This run uses the IHP SG13G2 PDK with a modified .lib file. The gates' delay, capacitance and power values were changed, so the results differ from those of the original IHP SG13G2. The other PDK files (.lef, .gds, wire RC) are unchanged.

File: config.mk
export PLATFORM = ihp-sg13g2
export DESIGN_NAME = bist_vector_engine
export DESIGN_NICKNAME = d
export VERILOG_FILES = /design/src/rtl/bist_pkg.sv /design/src/rtl/bist_misr.sv /design/src/rtl/bist_vector_engine.sv
export SDC_FILE = /design/constraint.sdc
export NUM_CORES = 1
export LEC_CHECK = 0
export BUFFER_PORTS_ARGS = -buffer_cell sg13g2_buf_2
export CORE_UTILIZATION = 56
export CTS_CLUSTER_SIZE = 4
export DETAILED_ROUTE_END_ITERATION = 7
export GPL_ROUTABILITY_DRIVEN = 0
export HOLD_SLACK_MARGIN = 0.08
export LIB_FILES = /design/modified/sg13g2_stdcell_typ_1p20V_25C.lib
export PLACE_DENSITY = 0.8
export SKIP_LAST_GASP = 1
export SLEW_MARGIN = 30
export SYNTH_ARGS = -nofsm -noshare
export SYNTH_HDL_FRONTEND = slang
export SYNTH_HIERARCHICAL = 1
export SYNTH_SLANG_ARGS = --single-unit
File: constraint.sdc
create_clock -name clk -period 2.24 [get_ports clk]
set_input_delay 0.336 -clock clk [delete_from_list [all_inputs] [get_ports clk]]
set_output_delay 0.336 -clock clk [all_outputs]
set_load 0.02 [all_outputs]
File: src/rtl/bist_pkg.sv
`default_nettype none
// ============================================================================
// Module   : bist_pkg
// Purpose  : Shared types and helpers for the BIST vector engine.
//            - state_t    : engine FSM states
//            - DEF_POLY   : default MISR feedback polynomial
//            - misr_step  : one MISR compaction step (width-generic, <= 32)
//            - lfsr_taps  : Fibonacci LFSR tap masks per vector width
// Revision : 1.0 - initial release
// ============================================================================
package bist_pkg;

   typedef enum logic [1:0] {
      IDLE  = 2'd0,
      APPLY = 2'd1,
      DONE  = 2'd2
   } state_t;

   localparam logic [7:0] DEF_POLY = 8'h1D;

   // sig_next = (sig << 1) ^ (msb ? poly : 0) ^ din, all truncated to w bits.
   function automatic logic [31:0] misr_step(input logic [31:0] sig,
                                             input logic [31:0] din,
                                             input logic [31:0] poly,
                                             input int          w);
      logic [31:0] mask;
      logic [31:0] nxt;
      mask = (w >= 32) ? 32'hFFFF_FFFF : ((32'd1 << w) - 32'd1);
      nxt  = (sig << 1) & mask;
      if (((sig >> (w - 1)) & 32'd1) != 32'd0) begin
         nxt = nxt ^ poly;
      end
      nxt = nxt ^ din;
      return nxt & mask;
   endfunction

   // Tap masks for a left-shifting Fibonacci LFSR; the feedback bit is the
   // XOR of the masked state bits. Each mask gives a maximal-length sequence.
   function automatic logic [7:0] lfsr_taps(input int n);
      case (n)
         2:       return 8'h03;
         3:       return 8'h06;
         4:       return 8'h0C;
         5:       return 8'h14;
         6:       return 8'h30;
         7:       return 8'h60;
         8:       return 8'hB8;
         default: return 8'h06;
      endcase
   endfunction

endpackage
`default_nettype wire

File: src/rtl/bist_misr.sv
`default_nettype none
// ============================================================================
// Module   : bist_misr
// Purpose  : SIG_W-bit signature register. Loads din_i when en_i is high;
//            the parent computes the next signature (compaction or clear).
// Ports    : clk, rst (async, active-high)
//            en_i  - load enable
//            din_i - next signature value
//            q_o   - current signature
// Revision : 1.0 - initial release
// ============================================================================
module bist_misr
   import bist_pkg::*;
#(
   parameter int SIG_W = 8
) (
   input  logic             clk,
   input  logic             rst,
   input  logic             en_i,
   input  logic [SIG_W-1:0] din_i,
   output logic [SIG_W-1:0] q_o
);

   logic [SIG_W-1:0] sig_q;

   always_ff @(posedge clk or posedge rst) begin
      if (rst) begin
         sig_q <= '0;
      end else if (en_i) begin
         sig_q <= din_i;
      end
   end

   assign q_o = sig_q;

endmodule
`default_nettype wire

File: src/rtl/bist_vector_engine.sv
`default_nettype none
// ============================================================================
// Module   : bist_vector_engine
// Purpose  : Drives a vector sequence into a combinational DUT, holds each
//            vector HOLD_CYC cycles, compacts the DUT response into a MISR
//            at the end of each hold and flags pass/fail against GOLDEN.
// Ports    : clk, rst (async, active-high)
//            start_i     - single-cycle run request (ignored while running)
//            dut_out_i   - DUT response
//            dut_in_o    - registered vector to DUT
//            busy_o      - run in progress
//            done_o      - run complete, result valid
//            signature_o - MISR contents
//            pass_o      - signature == GOLDEN, valid while done_o = 1
// Config   : BIST_LFSR_EN - vectors come from a maximal-length LFSR seeded
//            to 1 (2**N_IN-1 vectors, all-zero skipped). Undefined: binary
//            up-count 0 .. 2**N_IN-1.
// Revision : 1.0 - initial release
// ============================================================================
module bist_vector_engine
   import bist_pkg::*;
#(
   parameter int               N_IN     = 3,
   parameter int               N_OUT    = 3,
   parameter int               HOLD_CYC = 10,
   parameter int               SIG_W    = 8,
   parameter logic [SIG_W-1:0] POLY     = SIG_W'(DEF_POLY),
   parameter logic [SIG_W-1:0] GOLDEN   = SIG_W'(8'h0F)
) (
   input  logic             clk,
   input  logic             rst,
   input  logic             start_i,
   input  logic [N_OUT-1:0] dut_out_i,
   output logic [N_IN-1:0]  dut_in_o,
   output logic             busy_o,
   output logic             done_o,
   output logic [SIG_W-1:0] signature_o,
   output logic             pass_o
);

`ifdef BIST_LFSR_EN
   localparam int              NUM_VEC = (2 ** N_IN) - 1;
   localparam logic [N_IN-1:0] SEED    = N_IN'(1);
   localparam logic [7:0]      TAPS8   = lfsr_taps(N_IN);
   localparam logic [N_IN-1:0] TAPS    = TAPS8[N_IN-1:0];
`else
   localparam int              NUM_VEC = 2 ** N_IN;
   localparam logic [N_IN-1:0] SEED    = '0;
`endif

   // Hold counter needs at least one bit even when HOLD_CYC == 1.
   localparam int              HW        = (HOLD_CYC > 1) ? $clog2(HOLD_CYC) : 1;
   localparam logic [HW-1:0]   HOLD_LAST = HW'(HOLD_CYC - 1);
   localparam logic [N_IN-1:0] VEC_LAST  = N_IN'(NUM_VEC - 1);

   state_t           state_q;
   logic [N_IN-1:0]  vec_cnt_q;
   logic [HW-1:0]    hold_cnt_q;
   logic [N_IN-1:0]  dut_in_q;
   logic             busy_q;
   logic             done_q;
   logic             pass_q;
   logic [SIG_W-1:0] sig_q;

   logic             capture_d;
   logic             launch_d;
   logic             misr_en_d;
   logic [SIG_W-1:0] sig_d;
   logic [SIG_W-1:0] misr_din_d;
   logic [N_IN-1:0]  vec_next_d;

   assign capture_d  = (state_q == APPLY) && (hold_cnt_q == HOLD_LAST);
   assign launch_d   = start_i && (state_q != APPLY);
   assign sig_d      = SIG_W'(misr_step(32'(sig_q), 32'(dut_out_i), 32'(POLY), SIG_W));
   // A launch clears the signature; a capture compacts the response.
   assign misr_en_d  = capture_d || launch_d;
   assign misr_din_d = launch_d ? '0 : sig_d;

`ifdef BIST_LFSR_EN
   assign vec_next_d = {dut_in_q[N_IN-2:0], ^(dut_in_q & TAPS)};
`else
   assign vec_next_d = dut_in_q + N_IN'(1);
`endif

   bist_misr #(
      .SIG_W (SIG_W)
   ) u_misr (
      .clk   (clk),
      .rst   (rst),
      .en_i  (misr_en_d),
      .din_i (misr_din_d),
      .q_o   (sig_q)
   );

   always_ff @(posedge clk or posedge rst) begin
      if (rst) begin
         state_q    <= IDLE;
         vec_cnt_q  <= '0;
         hold_cnt_q <= '0;
         dut_in_q   <= '0;
         busy_q     <= 1'b0;
         done_q     <= 1'b0;
         pass_q     <= 1'b0;
      end else begin
         case (state_q)
            IDLE, DONE: begin
               if (start_i) begin
                  state_q    <= APPLY;
                  vec_cnt_q  <= '0;
                  hold_cnt_q <= '0;
                  dut_in_q   <= SEED;
                  busy_q     <= 1'b1;
                  done_q     <= 1'b0;
                  pass_q     <= 1'b0;
               end
            end
            APPLY: begin
               if (capture_d) begin
                  hold_cnt_q <= '0;
                  if (vec_cnt_q == VEC_LAST) begin
                     // Last capture: sig_d is the final signature.
                     state_q <= DONE;
                     busy_q  <= 1'b0;
                     done_q  <= 1'b1;
                     pass_q  <= (sig_d == GOLDEN);
                  end else begin
                     vec_cnt_q <= vec_cnt_q + N_IN'(1);
                     dut_in_q  <= vec_next_d;
                  end
               end else begin
                  hold_cnt_q <= hold_cnt_q + HW'(1);
               end
            end
            default: begin
               state_q <= IDLE;
            end
         endcase
      end
   end

   assign dut_in_o    = dut_in_q;
   assign busy_o      = busy_q;
   assign done_o      = done_q;
   assign signature_o = sig_q;
   assign pass_o      = pass_q;

endmodule
`default_nettype wire
File: ihp-sg13g2_excerpts/config.mk
# From ihp-sg13g2/config.mk (excerpt)
# The design's config.mk overrides what is set with ?=.
export DONT_USE_CELLS += \
sg13g2_lgcp_1 \
sg13g2_sighold \
sg13g2_slgcp_1 \
sg13g2_dfrbp_2
export CORE_MARGIN ?= 17.5
export PLACE_DENSITY ?= 0.65
export MIN_ROUTING_LAYER    ?= Metal2
export MAX_ROUTING_LAYER    ?= Metal5
File: ihp-sg13g2_excerpts/tech.lef
# From ihp-sg13g2/lef/sg13g2_tech.lef (excerpt)
LAYER Metal1
  TYPE ROUTING ;
  DIRECTION HORIZONTAL ;
  PITCH 0.42 ;
  WIDTH 0.16 ;
END Metal1
LAYER Metal2
  TYPE ROUTING ;
  DIRECTION VERTICAL ;
  PITCH 0.48 ;
  WIDTH 0.20 ;
END Metal2
LAYER Metal3
  TYPE ROUTING ;
  DIRECTION HORIZONTAL ;
  PITCH 0.42 ;
  WIDTH 0.20 ;
END Metal3
LAYER Metal4
  TYPE ROUTING ;
  DIRECTION VERTICAL ;
  PITCH 0.48 ;
  WIDTH 0.20 ;
END Metal4
LAYER Metal5
  TYPE ROUTING ;
  DIRECTION HORIZONTAL ;
  PITCH 0.42 ;
  WIDTH 0.20 ;
END Metal5
# From ihp-sg13g2/lef/sg13g2_stdcell.lef (excerpt)
SITE CoreSite
  CLASS CORE ;
  SIZE 0.48 BY 3.78 ;
END CoreSite
File: ihp-sg13g2_excerpts/setRC.tcl
# From ihp-sg13g2/setRC.tcl (excerpt)
# kohm/um and pF/um, for estimates until the routed wires are extracted.
set_layer_rc -layer Metal2 -resistance 2.53519E-03 -capacitance 1.69121E-04
set_layer_rc -layer Metal3 -resistance 1.54329E-03 -capacitance 1.82832E-04
set_layer_rc -layer Metal4 -resistance 6.31424E-04 -capacitance 1.66454E-04
set_layer_rc -layer Metal5 -resistance 6.84051E-04 -capacitance 8.57431E-05
set_wire_rc -signal -resistance 2.07259E-03 -capacitance 1.73072E-04
set_wire_rc -clock -resistance 2.48603E-03 -capacitance 1.44812E-04
File: ihp-sg13g2_excerpts/modified/cells.lib
/* modified .lib (not the original values) */
/* An excerpt, not the whole library; the values are the modified ones that the flow read. It holds,
   for a selection of cell families, the type with the most instances after synthesis. It also
   covers part of the worst setup path after layout. Some of that path's arcs have their delay
   table, with only the index points near the path's slews and loads. Where several tables fit an
   arc's edges, the slowest sets its delay; tables that set no delay on this path are left out. The
   other tables are samples, cut to their first index points. Everything else is left out. */
/* /design/modified/sg13g2_stdcell_typ_1p20V_25C.lib (modified) */
library (sg13g2_stdcell_typ_1p20V_25C) {
  delay_model : table_lookup;
  capacitive_load_unit (1,pf);
  leakage_power_unit : "1pW";
  time_unit : "1ns";
  voltage_unit : "1V";
  nom_voltage : 1.2;
  power_lut_template (POWER_7x7ds1) {
    variable_1 : input_transition_time;
    variable_2 : total_output_net_capacitance;
  }
  lu_table_template (TIMING_DELAY_7x7ds1) {
    variable_1 : input_net_transition;
    variable_2 : total_output_net_capacitance;
  }
  power_lut_template (passive_POWER_7x1ds1) {
    variable_1 : input_transition_time;
  }
  cell (sg13g2_a21oi_1) {
    area : 9.072;
    cell_leakage_power : 130.504;
    pin (Y) {
      direction : "output";
      function : "!((A1*A2)+B1)";
      max_capacitance : 0.3;
      timing () {
        related_pin : "A1";
        timing_sense : negative_unate;
        timing_type : combinational;
        cell_rise (TIMING_DELAY_7x7ds1) {
          index_1 ("0.0186, 0.0966");
          index_2 ("0.001, 0.0234");
          values ( \
            "0.0820928, 0.31273", \
            "0.127134, 0.369533" \
          );
        }
      }
    }
    pin (A1) {
      direction : "input";
      capacitance : 0.00352629;
    }
    pin (A2) {
      direction : "input";
      capacitance : 0.0035679;
    }
    pin (B1) {
      direction : "input";
      capacitance : 0.0033676;
    }
  }
  cell (sg13g2_and2_1) {
    area : 9.072;
    cell_leakage_power : 151.371;
    pin (X) {
      direction : "output";
      function : "(A*B)";
      max_capacitance : 0.3;
    }
    pin (A) {
      direction : "input";
      capacitance : 0.00361044;
    }
    pin (B) {
      direction : "input";
      capacitance : 0.00360129;
    }
  }
  cell (sg13g2_and3_1) {
    area : 12.7008;
    pin (X) {
      direction : "output";
      function : "(A*B*C)";
      max_capacitance : 0.3;
      timing () {
        related_pin : "C";
        timing_sense : positive_unate;
        timing_type : combinational;
        cell_rise (TIMING_DELAY_7x7ds1) {
          index_1 ("0.0966, 0.174, 0.3294, 0.6408");
          index_2 ("0.0234, 0.039, 0.0648, 0.108");
          values ( \
            "0.257934, 0.312504, 0.401503, 0.549668", \
            "0.285508, 0.34039, 0.429469, 0.577841", \
            "0.328522, 0.383404, 0.472617, 0.620971", \
            "0.392981, 0.448385, 0.537781, 0.685987" \
          );
        }
      }
    }
    pin (A) {
      direction : "input";
      capacitance : 0.00360072;
    }
    pin (B) {
      direction : "input";
      capacitance : 0.00357046;
    }
    pin (C) {
      direction : "input";
      capacitance : 0.00358192;
    }
  }
  cell (sg13g2_buf_16) {
    area : 45.36;
    cell_leakage_power : 1413.1;
    pin (X) {
      direction : "output";
      function : "A";
      max_capacitance : 4.8;
      timing () {
        related_pin : "A";
        timing_sense : positive_unate;
        timing_type : combinational;
        cell_rise (TIMING_DELAY_7x7ds1) {
          index_1 ("0.0186, 0.0966, 0.174");
          index_2 ("0.001, 0.3744");
          values ( \
            "0.0632456, 0.146834", \
            "0.105779, 0.190717", \
            "0.133369, 0.220585" \
          );
        }
      }
    }
    pin (A) {
      direction : "input";
      capacitance : 0.0248929;
    }
  }
  cell (sg13g2_dfrbpq_1) {
    area : 48.9888;
    cell_leakage_power : 495.201;
    pin (Q) {
      direction : "output";
      function : "IQ";
      max_capacitance : 0.3;
      timing () {
        related_pin : "CLK";
        timing_sense : non_unate;
        timing_type : rising_edge;
        cell_rise (TIMING_DELAY_7x7ds1) {
          index_1 ("0.0186, 0.0966");
          index_2 ("0.001, 0.0234, 0.039");
          values ( \
            "0.175069, 0.248143, 0.296657", \
            "0.217149, 0.290866, 0.33951" \
          );
        }
      }
    }
    pin (CLK) {
      direction : "input";
      capacitance : 0.00324053;
      internal_power () {
        rise_power (passive_POWER_7x1ds1) {
          index_1 ("0.0186, 0.0966");
          values ( \
            "0.0104945, 0.0101275" \
          );
        }
      }
    }
    pin (D) {
      direction : "input";
      capacitance : 0.00166096;
    }
    pin (RESET_B) {
      direction : "input";
      capacitance : 0.00595139;
    }
    ff (IQ,IQN) {
      clear : "RESET_B'";
      clocked_on : "CLK";
      next_state : "D";
    }
  }
  cell (sg13g2_inv_1) {
    area : 5.4432;
    cell_leakage_power : 81.2741;
    pin (Y) {
      direction : "output";
      function : "!(A)";
      max_capacitance : 0.3;
      timing () {
        related_pin : "A";
        timing_sense : negative_unate;
        timing_type : combinational;
        cell_rise (TIMING_DELAY_7x7ds1) {
          index_1 ("0.0186, 0.0966, 0.174");
          index_2 ("0.001, 0.0234, 0.039");
          values ( \
            "0.0287906, 0.118856, 0.179392", \
            "0.0557668, 0.178331, 0.241279", \
            "0.069243, 0.225442, 0.295732" \
          );
        }
      }
    }
    pin (A) {
      direction : "input";
      capacitance : 0.00321154;
    }
  }
  cell (sg13g2_mux2_1) {
    area : 18.144;
    cell_leakage_power : 256.193;
    pin (X) {
      direction : "output";
      function : "(!S*A0)+(S*A1)";
      max_capacitance : 0.3;
      timing () {
        related_pin : "S";
        timing_sense : negative_unate;
        timing_type : combinational;
        when : "(A0 * !A1)";
        cell_fall (TIMING_DELAY_7x7ds1) {
          index_1 ("0.3294, 0.6408");
          index_2 ("0.001, 0.0234");
          values ( \
            "0.315533, 0.408566", \
            "0.378468, 0.471535" \
          );
        }
      }
      internal_power () {
        related_pin : "S";
        rise_power (POWER_7x7ds1) {
          index_1 ("0.0186, 0.0966, 0.174");
          index_2 ("0.001, 0.0234");
          values ( \
            "0.00671681, 0.00699845", \
            "0.00664922, 0.00691658", \
            "0.00662613, 0.0068411" \
          );
        }
      }
    }
    pin (A0) {
      direction : "input";
      capacitance : 0.00350349;
    }
    pin (A1) {
      direction : "input";
      capacitance : 0.00363461;
    }
    pin (S) {
      direction : "input";
      capacitance : 0.00636339;
    }
  }
  cell (sg13g2_nand2b_1) {
    area : 9.072;
    cell_leakage_power : 228.94;
    pin (Y) {
      direction : "output";
      function : "!(!A_N*B)";
      max_capacitance : 0.3;
      timing () {
        related_pin : "A_N";
        timing_sense : positive_unate;
        timing_type : combinational;
        cell_rise (TIMING_DELAY_7x7ds1) {
          index_1 ("0.174, 0.3294");
          index_2 ("0.0234, 0.039, 0.0648, 0.108");
          values ( \
            "0.212941, 0.266617, 0.355137, 0.50307", \
            "0.252151, 0.305719, 0.393646, 0.541665" \
          );
        }
      }
    }
    pin (A_N) {
      direction : "input";
      capacitance : 0.00289241;
    }
    pin (B) {
      direction : "input";
      capacitance : 0.00390273;
    }
  }
  cell (sg13g2_nor2_1) {
    area : 7.2576;
    cell_leakage_power : 104.484;
    pin (Y) {
      direction : "output";
      function : "!(A+B)";
      max_capacitance : 0.3;
    }
    pin (A) {
      direction : "input";
      capacitance : 0.00431777;
    }
    pin (B) {
      direction : "input";
      capacitance : 0.00414507;
    }
  }
  cell (sg13g2_nor2b_2) {
    area : 12.7008;
    pin (Y) {
      direction : "output";
      function : "!(A+!B_N)";
      max_capacitance : 0.6;
      timing () {
        related_pin : "B_N";
        timing_sense : positive_unate;
        timing_type : combinational;
        cell_rise (TIMING_DELAY_7x7ds1) {
          index_1 ("0.0966, 0.174");
          index_2 ("0.001, 0.0468, 0.078");
          values ( \
            "0.222675, 0.481563, 0.653621", \
            "0.270895, 0.531297, 0.703289" \
          );
        }
      }
    }
    pin (A) {
      direction : "input";
      capacitance : 0.00805374;
    }
    pin (B_N) {
      direction : "input";
      capacitance : 0.00380627;
    }
  }
  cell (sg13g2_o21ai_1) {
    area : 9.072;
    cell_leakage_power : 159.566;
    pin (Y) {
      direction : "output";
      function : "!((A1+A2)*B1)";
      max_capacitance : 0.3;
      timing () {
        related_pin : "A1";
        timing_sense : negative_unate;
        timing_type : combinational;
        cell_rise (TIMING_DELAY_7x7ds1) {
          index_1 ("0.0186, 0.0966, 0.174");
          index_2 ("0.001, 0.0234, 0.039");
          values ( \
            "0.0949149, 0.31755, 0.469997", \
            "0.135395, 0.363565, 0.516414", \
            "0.161715, 0.402946, 0.556355" \
          );
        }
      }
    }
    pin (A1) {
      direction : "input";
      capacitance : 0.00384357;
    }
    pin (A2) {
      direction : "input";
      capacitance : 0.00380828;
    }
    pin (B1) {
      direction : "input";
      capacitance : 0.00365898;
    }
  }
  cell (sg13g2_or2_1) {
    area : 9.072;
    cell_leakage_power : 171.194;
    pin (X) {
      direction : "output";
      function : "(A+B)";
      max_capacitance : 0.3;
      timing () {
        related_pin : "A";
        timing_sense : positive_unate;
        timing_type : combinational;
        cell_rise (TIMING_DELAY_7x7ds1) {
          index_1 ("0.0186, 0.0966");
          index_2 ("0.001, 0.0234, 0.039");
          values ( \
            "0.0648217, 0.140692, 0.19064", \
            "0.10756, 0.184032, 0.234041" \
          );
        }
      }
    }
    pin (A) {
      direction : "input";
      capacitance : 0.00328344;
    }
    pin (B) {
      direction : "input";
      capacitance : 0.00305517;
    }
  }
  cell (sg13g2_xnor2_1) {
    area : 14.5152;
    cell_leakage_power : 325.261;
    pin (Y) {
      direction : "output";
      function : "!(A^B)";
      max_capacitance : 0.3;
      timing () {
        related_pin : "A";
        timing_sense : non_unate;
        timing_type : combinational;
        cell_rise (TIMING_DELAY_7x7ds1) {
          index_1 ("0.0186, 0.0966");
          index_2 ("0.001, 0.0234");
          values ( \
            "0.0734347, 0.25166", \
            "0.110616, 0.295087" \
          );
        }
      }
      internal_power () {
        related_pin : "B";
        rise_power (POWER_7x7ds1) {
          index_1 ("0.0186, 0.0966, 0.174");
          index_2 ("0.001, 0.0234");
          values ( \
            "0.00771602, 0.00768395", \
            "0.00738895, 0.00754187", \
            "0.00739436, 0.00755539" \
          );
        }
      }
    }
    pin (A) {
      direction : "input";
      capacitance : 0.00770185;
    }
    pin (B) {
      direction : "input";
      capacitance : 0.00697098;
    }
  }
}
(results with the modified .lib)
# After elaboration in Yosys (flattened, before gate mapping)
# Index checks and enable logic that the tools add are counted.
# Widths: inputs -> output; s select.
# op_classes
n_addsub	3
eq_ne	10
mux	27
n_bitwise	2
n_reduce_logical	10
# ops
cell	count
$mux 3	5
$pmux 3 s2	2
$eq 8x4->1 const B	1
$mux 1	8
$mux 4	2
$mux 8	1
$pmux 4 s2	1
$reduce_and 4->1	2
$xor 8x3->8	1
$add 3x1->3 const B	2
$mux 2	3
$ne 2x2->1 const B	3
$pmux 1 s2	3
$mux 5	1
$add 4x1->4 const B	1
$eq 4x4->1 const B	1
$ne 2x1->1 const B	2
$not 4->4	1
$pmux 2 s2	1
$eq 3x3->1 const B	1
$reduce_and 3->1	1
$eq 2x1->1 const B	1
$eq 2x2->1 const B	1
$logic_and 1x1->1	2
other kinds (5)	5
# totals
regBits	23
in_bits	6
output_inout_bits	14

# Logic depth before layout (Yosys ltp)
# depth
word_depth	7
mapped_depth	6

# Hierarchy
# Netlist, hierarchy kept.
# modules_own_cells
module	n_inst	cells_each	area_each_um2	seq_area_each_um2
bist_vector_engine	1	105	1636.5	734.8
bist_misr	1	18	587.9	391.9

# Worst setup path before layout
# No wires, ideal clock.
# synth_timing
path_type	register to register
start	register state_q[0]
end	register u_misr.sig_q[7] (netlist: u_misr/q_o[7])
t_arrival_ns	1.534
required_time_ns	2.094
setup_slack_ns	0.560
path_stages_with_launch	7
synth_period_minus_slack_ns	1.680
cell_sequence	dfrbpq_1 -> nor2b_2 -> and3_1 -> buf_2 -> nand2b_1 -> buf_16 -> mux2_1
# synth_via
elab_chain_cells	3
elab_cells_between_ends	6
classes_between	2 x eq/ne; 1 x mux; 3 x reduce/logical
# synth_lines
element	line_no	source
start: declaration	bist_vector_engine.sv:56	state_t state_q;
start signal: assignment	bist_vector_engine.sv:97	state_q <= IDLE;
start signal: assignment	bist_vector_engine.sv:108	state_q <= APPLY;
start signal: assignment	bist_vector_engine.sv:122	state_q <= DONE;
$eq 2x1->1 or $ne 2x1->1 (tied branches)	bist_vector_engine.sv:72, bist_vector_engine.sv:73	
$logic_and 1x1->1 (on tied branches)	bist_vector_engine.sv:72, bist_vector_engine.sv:73	
$logic_or 1x1->1 (*)	bist_vector_engine.sv:76	assign misr_en_d = capture_d || launch_d;
via misr_en_d	bist_vector_engine.sv:67	logic misr_en_d;
end signal: assignment	bist_misr.sv:30	sig_q <= din_i;
end: declaration	bist_misr.sv:24	logic [SIG_W-1:0] sig_q;
# The timed path passes the listed nets; every way through them passes the cells marked *.
# A chain may end at the register's enable or synchronous reset.

# Worst setup path in the final report
# layout_timing
start	register hold_cnt_q[3]
end	register u_misr.sig_q[3] (netlist: u_misr/q_o[3])
# layout_via
elab_chain_cells	3
# layout_lines
element	line_no	source
start: declaration	bist_vector_engine.sv:58	logic [HW-1:0] hold_cnt_q;
start signal: assignment	bist_vector_engine.sv:131	hold_cnt_q <= hold_cnt_q + HW'(1);
$eq 4x4->1	bist_vector_engine.sv:72	assign capture_d = (state_q == APPLY) && (hold_cnt_q == HOLD_LAST);
$logic_and 1x1->1	bist_vector_engine.sv:72	
$logic_or 1x1->1	bist_vector_engine.sv:76	
via misr_en_d	bist_vector_engine.sv:67	
# The timed path passes the listed nets, and every way through them passes these cells.

# Cells and area after synthesis, for the excerpt's cell types
# synth_cell_usage
cell	count	total_area_um2
dfrbpq_1	23	1126.7
a21oi_1	11	99.8
mux2_1	10	181.4
and2_1	10	90.7
o21ai_1	10	90.7
xnor2_1	7	101.6
inv_1	7	38.1
nand2b_1	5	45.4
nor2_1	5	36.3
nor2b_2	4	50.8
and3_1	2	25.4
or2_1	2	18.1
buf_16	1	45.4
other types (10)	26	273.9
total	123	2224.3

# Cell delays on the worst setup path of the routed design
# Loads are pin plus wire capacitance. Wire resistance can move a delay away from a plain table lookup.
# layout_path_start
path_type	register to register
launch_clock_arrival_ns	0.2422
# layout_path_arcs
cell	arc	edge_in_out	input_wire_delay_ns	in_slew_ns	fanout	output_load_pF	arc_delay_ns
dfrbpq_1	CLK->Q	rise->rise	0.0000	0.0764	5	0.0244	0.2828
nor2b_2	B_N->Y	rise->rise	0.0003	0.1176	5	0.0245	0.3686
and3_1	C->X	rise->rise	0.0002	0.2450	8	0.0405	0.3648
nand2b_1	A_N->Y	rise->rise	0.0008	0.2156	8	0.0634	0.3600
mux2_1	S->X	rise->fall	0.0014	0.3484	1	0.0036	0.3301
# layout_path_end
t_arrival_ns	1.9512
required_time_ns	2.3624
setup_slack_ns	0.4112

(results with the modified .lib)
==> summary.md <==
| Metric | Value |
|---|---|
| Capturing point of the worst reg2reg path | u_misr/q_o[3] |
| Fin Hold WS | 0.429 ns |
| Crit Path Max Fanout | 8 |
| Power Total | 0.00144 W |
| Seq. cell area | 1130 um^2 |
| Placeable Area | 3770 um^2 |
| Syn Area/Cell | 18.1 um^2 |
| Drt total wl | 3480 um |
| Number of diodes | 0 |
| Crit path cell chain | nor2b_2 -> and3_1 -> nand2b_1 -> mux2_1 |
| Min-delay src | pass_o |
| WP data required | 2.36 ns |
| Initial DRC count | 56 |
| # nets final | 156 |
| Clock Latency Late Sink | 0.25 ns |
| Post-synthesis compound-gate area fraction | 14.1% |
| Total track usage | 5.67% |
| # port buffers | 19 |
| Placed insts | 143 |
| Antenna Nets Post-Route | 0 |
| I/O pin total | 20 |
| # setup viols final | 0 |
| R2R depth | 4 |
| Die Ht | 98.0 um |
| CP peak stage delay | 0.37 ns |
| Row cnt | 16 |
| Routed wl Metal3 | 1400 um |
| Final HPWL DP | 2720 um |
| RSZ-0062 raised after global routing | no |
| DR vias/cell | 6.08 |
| Syn nets | 129 |
| Reg2Reg Setup Slack | 0.41 ns |
| Slew Limit Fails | 0 |
| CTS Sinks | 23 |
| Largest net degree at the start of global routing | 9 |
| Pre-antenna DRT Iters | 4 |
| Well Taps | 0 |
| Setup TNS | 0 ns |
| Unique masters post-synth | 23 |
| CP Launch Type | register |
| Post-Syn Area | 2220 um^2 |
| H-tree levels | 2 |
| Xor/xnor cell area share of the yosys netlist | 4.57% |
| Reg-to-Reg Start | hold_cnt_q[3] |
| CTS root buf | buf_2 |
| Sequential area share after synthesis | 50.7% |
| Post-Syn Instances | 123 |
| CP Launch Point | hold_cnt_q[3] |
| # hold bufs at CTS | 0 |
| Num CTS Buffers | 5 |
| Largest family of logic cells by synthesized area | simple AND/OR/NAND/NOR gates |
| Max-fanout violation count | 0 |
| Remaining DRCs | 0 |
| Footprint of the multi-input gates | 998 um^2 |
| Vias in the first global route | 940 |
| Leak | 133 nW |
| Peak VDD IR | 7.91 mV |
| Type of destination of the critical path | register |
| Power per cell area | 595 nW/um^2 |
| Clk slew on worst S/H paths | 0.08 ns |
| Worst Tran Pin Value | 0.451 ns |
| Final period utilization | 81.6% |
| Rel. slew slack | 82.0% |
| Share of post-route cells with drive strength above 1 | 19.5% |
| Fillers | 205 |
| Routed via count | 906 |
| First-pass GRT wire length | 5860 um |
| Die ar. | 9610 um^2 |
| Seq cells post-synth | 23 |
| Arr. time, crit path | 1.95 ns |
| Cell count of the worst hold path | 2 |
| CTS tree | built |
| Setup bufs post-CTS | 0 |
| Area growth from synthesis to layout | 8.65% |
| Setup CP Type | reg -> reg |
| Final min period | 1.83 ns |
| Non-filler cells in the finished layout | 149 |
| Initial antenna violation count | 0 |
| CP max stage cell | nor2b_2 |
| Simple-Gate Fraction of Synth Area | 18.0% |
| Max Clock Freq | 0.547 GHz |
| Metal4 routed WL | 81 um |
| Worst Hold Class | reg -> reg |
| Grt total ovfl | 0 |
| Hold EP | pass_o |
| Final Hold Vio Count | 0 |
| Status | completed |
| YS warnings | 4 |
| Max Clock Skew | 0.00635 ns |
| Top Metal Used | Metal4 |
| Die Wd | 98.0 um |
| Mux contribution to synthesized area | 8.16% |
| Max Cap Violations | 0 |
| DRT Metal2 WL | 1990 um |
| Post-cts resize count | 0 |
| CTS Buffer Depth | 2 |
| Starting Density | 58.9% |
| Wire per inst | 23.3 um |
## through the flow
stage / worst slack (ns) / cell area [um^2] / utilization, %
floorplan: 0.560 / 2220 / -
global placement: 0.505 / 2360 / 62.6
detailed placement: 0.436 / 2360 / 62.6
CTS: 0.408 / 2420 / 64.0
global route: 0.303 / 2420 / 64.0
finish: 0.411 / 2420 / 64.0
## cells in the final DEF (no fill, tap or decap)
master / synthesis / layout
buf_2: 1 / 24
nand2_1: 4 / 4
or2_1: 2 / 2
nor2b_2: 4 / 4
mux2_1: 10 / 10
nand2b_1: 5 / 5
o21ai_1: 10 / 10
nor2_1: 5 / 5
dfrbpq_1: 23 / 23
and3_1: 2 / 2
and2_1: 10 / 10
a21oi_2: 1 / 1
inv_1: 7 / 7
xnor2_1: 7 / 7
a22oi_1: 3 / 3
buf_1: 1 / 5
nand3b_1: 2 / 2
a21o_1: 6 / 6
a21oi_1: 11 / 11
nor4_1: 2 / 2
nand4_1: 2 / 2
nand3_1: 4 / 4
## worst max-delay path by stage
stage	endpoint	depth (start not counted)
5_1_grt	u_misr/q_o[3]	4
4_1_cts	u_misr/q_o[3]	4
3_5_place_dp	u_misr/q_o[3]	4
2_1_floorplan	u_misr/q_o[7]	6
6_report	u_misr/q_o[3]	4
3_3_place_gp	u_misr/q_o[3]	4
## critical path, delay by kind of cell, from the launching register on
family | cells | cell delay, ns
multiplexers | 1 | 0.33
AND/OR/NAND/NOR | 3 | 1.09
flip-flops | 1 | 0.28
## where the power goes
part,switching [W],internal [W]
Combinational,0.000272,0.000194
Clock,0.0000909,0.0000307
Sequential,0.000136,0.000714
Total,0.000499,0.000938
## final cells by class
| cell class | count | share of cell area [%] |
|---|---|---|
| flip-flops and latches | 23 | 46.6 |
| inverters | 7 | 1.58 |
| repair buffers | 23 | 8.33 |
| clock buffers | 6 | 2.18 |
| multi-input cells | 90 | 41.3 |
## per-layer routing
metal	global-route usage [%]	up-vias
Metal1	-	494
Metal2	15.8	398
Metal3	7.89	14
Metal4	0.0521	0
Metal5	0	-
## cells in the mapped netlist (all sizes together)
master | count | share of area (%)
mux2 | 10 | 8.2
nor2 | 5 | 1.6
nand3 | 4 | 1.6
nand3b | 2 | 1.1
and3 | 2 | 1.1
xnor2 | 7 | 4.6
a22oi | 3 | 1.5
o21ai | 10 | 4.1
nand2 | 4 | 1.3
buf | 3 | 2.8
inv | 7 | 1.7
and2 | 10 | 4.1
a21oi | 12 | 5.1
dfrbpq | 23 | 51
nor4 | 2 | 0.98
nand4 | 2 | 0.98
or2 | 2 | 0.82
nand2b | 5 | 2.0
a21o | 6 | 3.4
nor2b | 4 | 2.3
## state kept, by name (all words and copies together), names as in the netlist
register and cells:
busy_o 1, done_o 1, dut_in_o 3, hold_cnt_q 4, pass_o 1, state_q 2, u_misr/q_o 8, vec_cnt_q 3
## logic make-up after synthesis
kind of cell              Yosys count
AOI/OAI and AO/OA                  31
xor gates and xnor gates            7
buffers and inverters              10
DFF                                23
muxes                              10
and+or+nand+nor                    42
No activity file was read; power rests on OpenSTA's default activity.
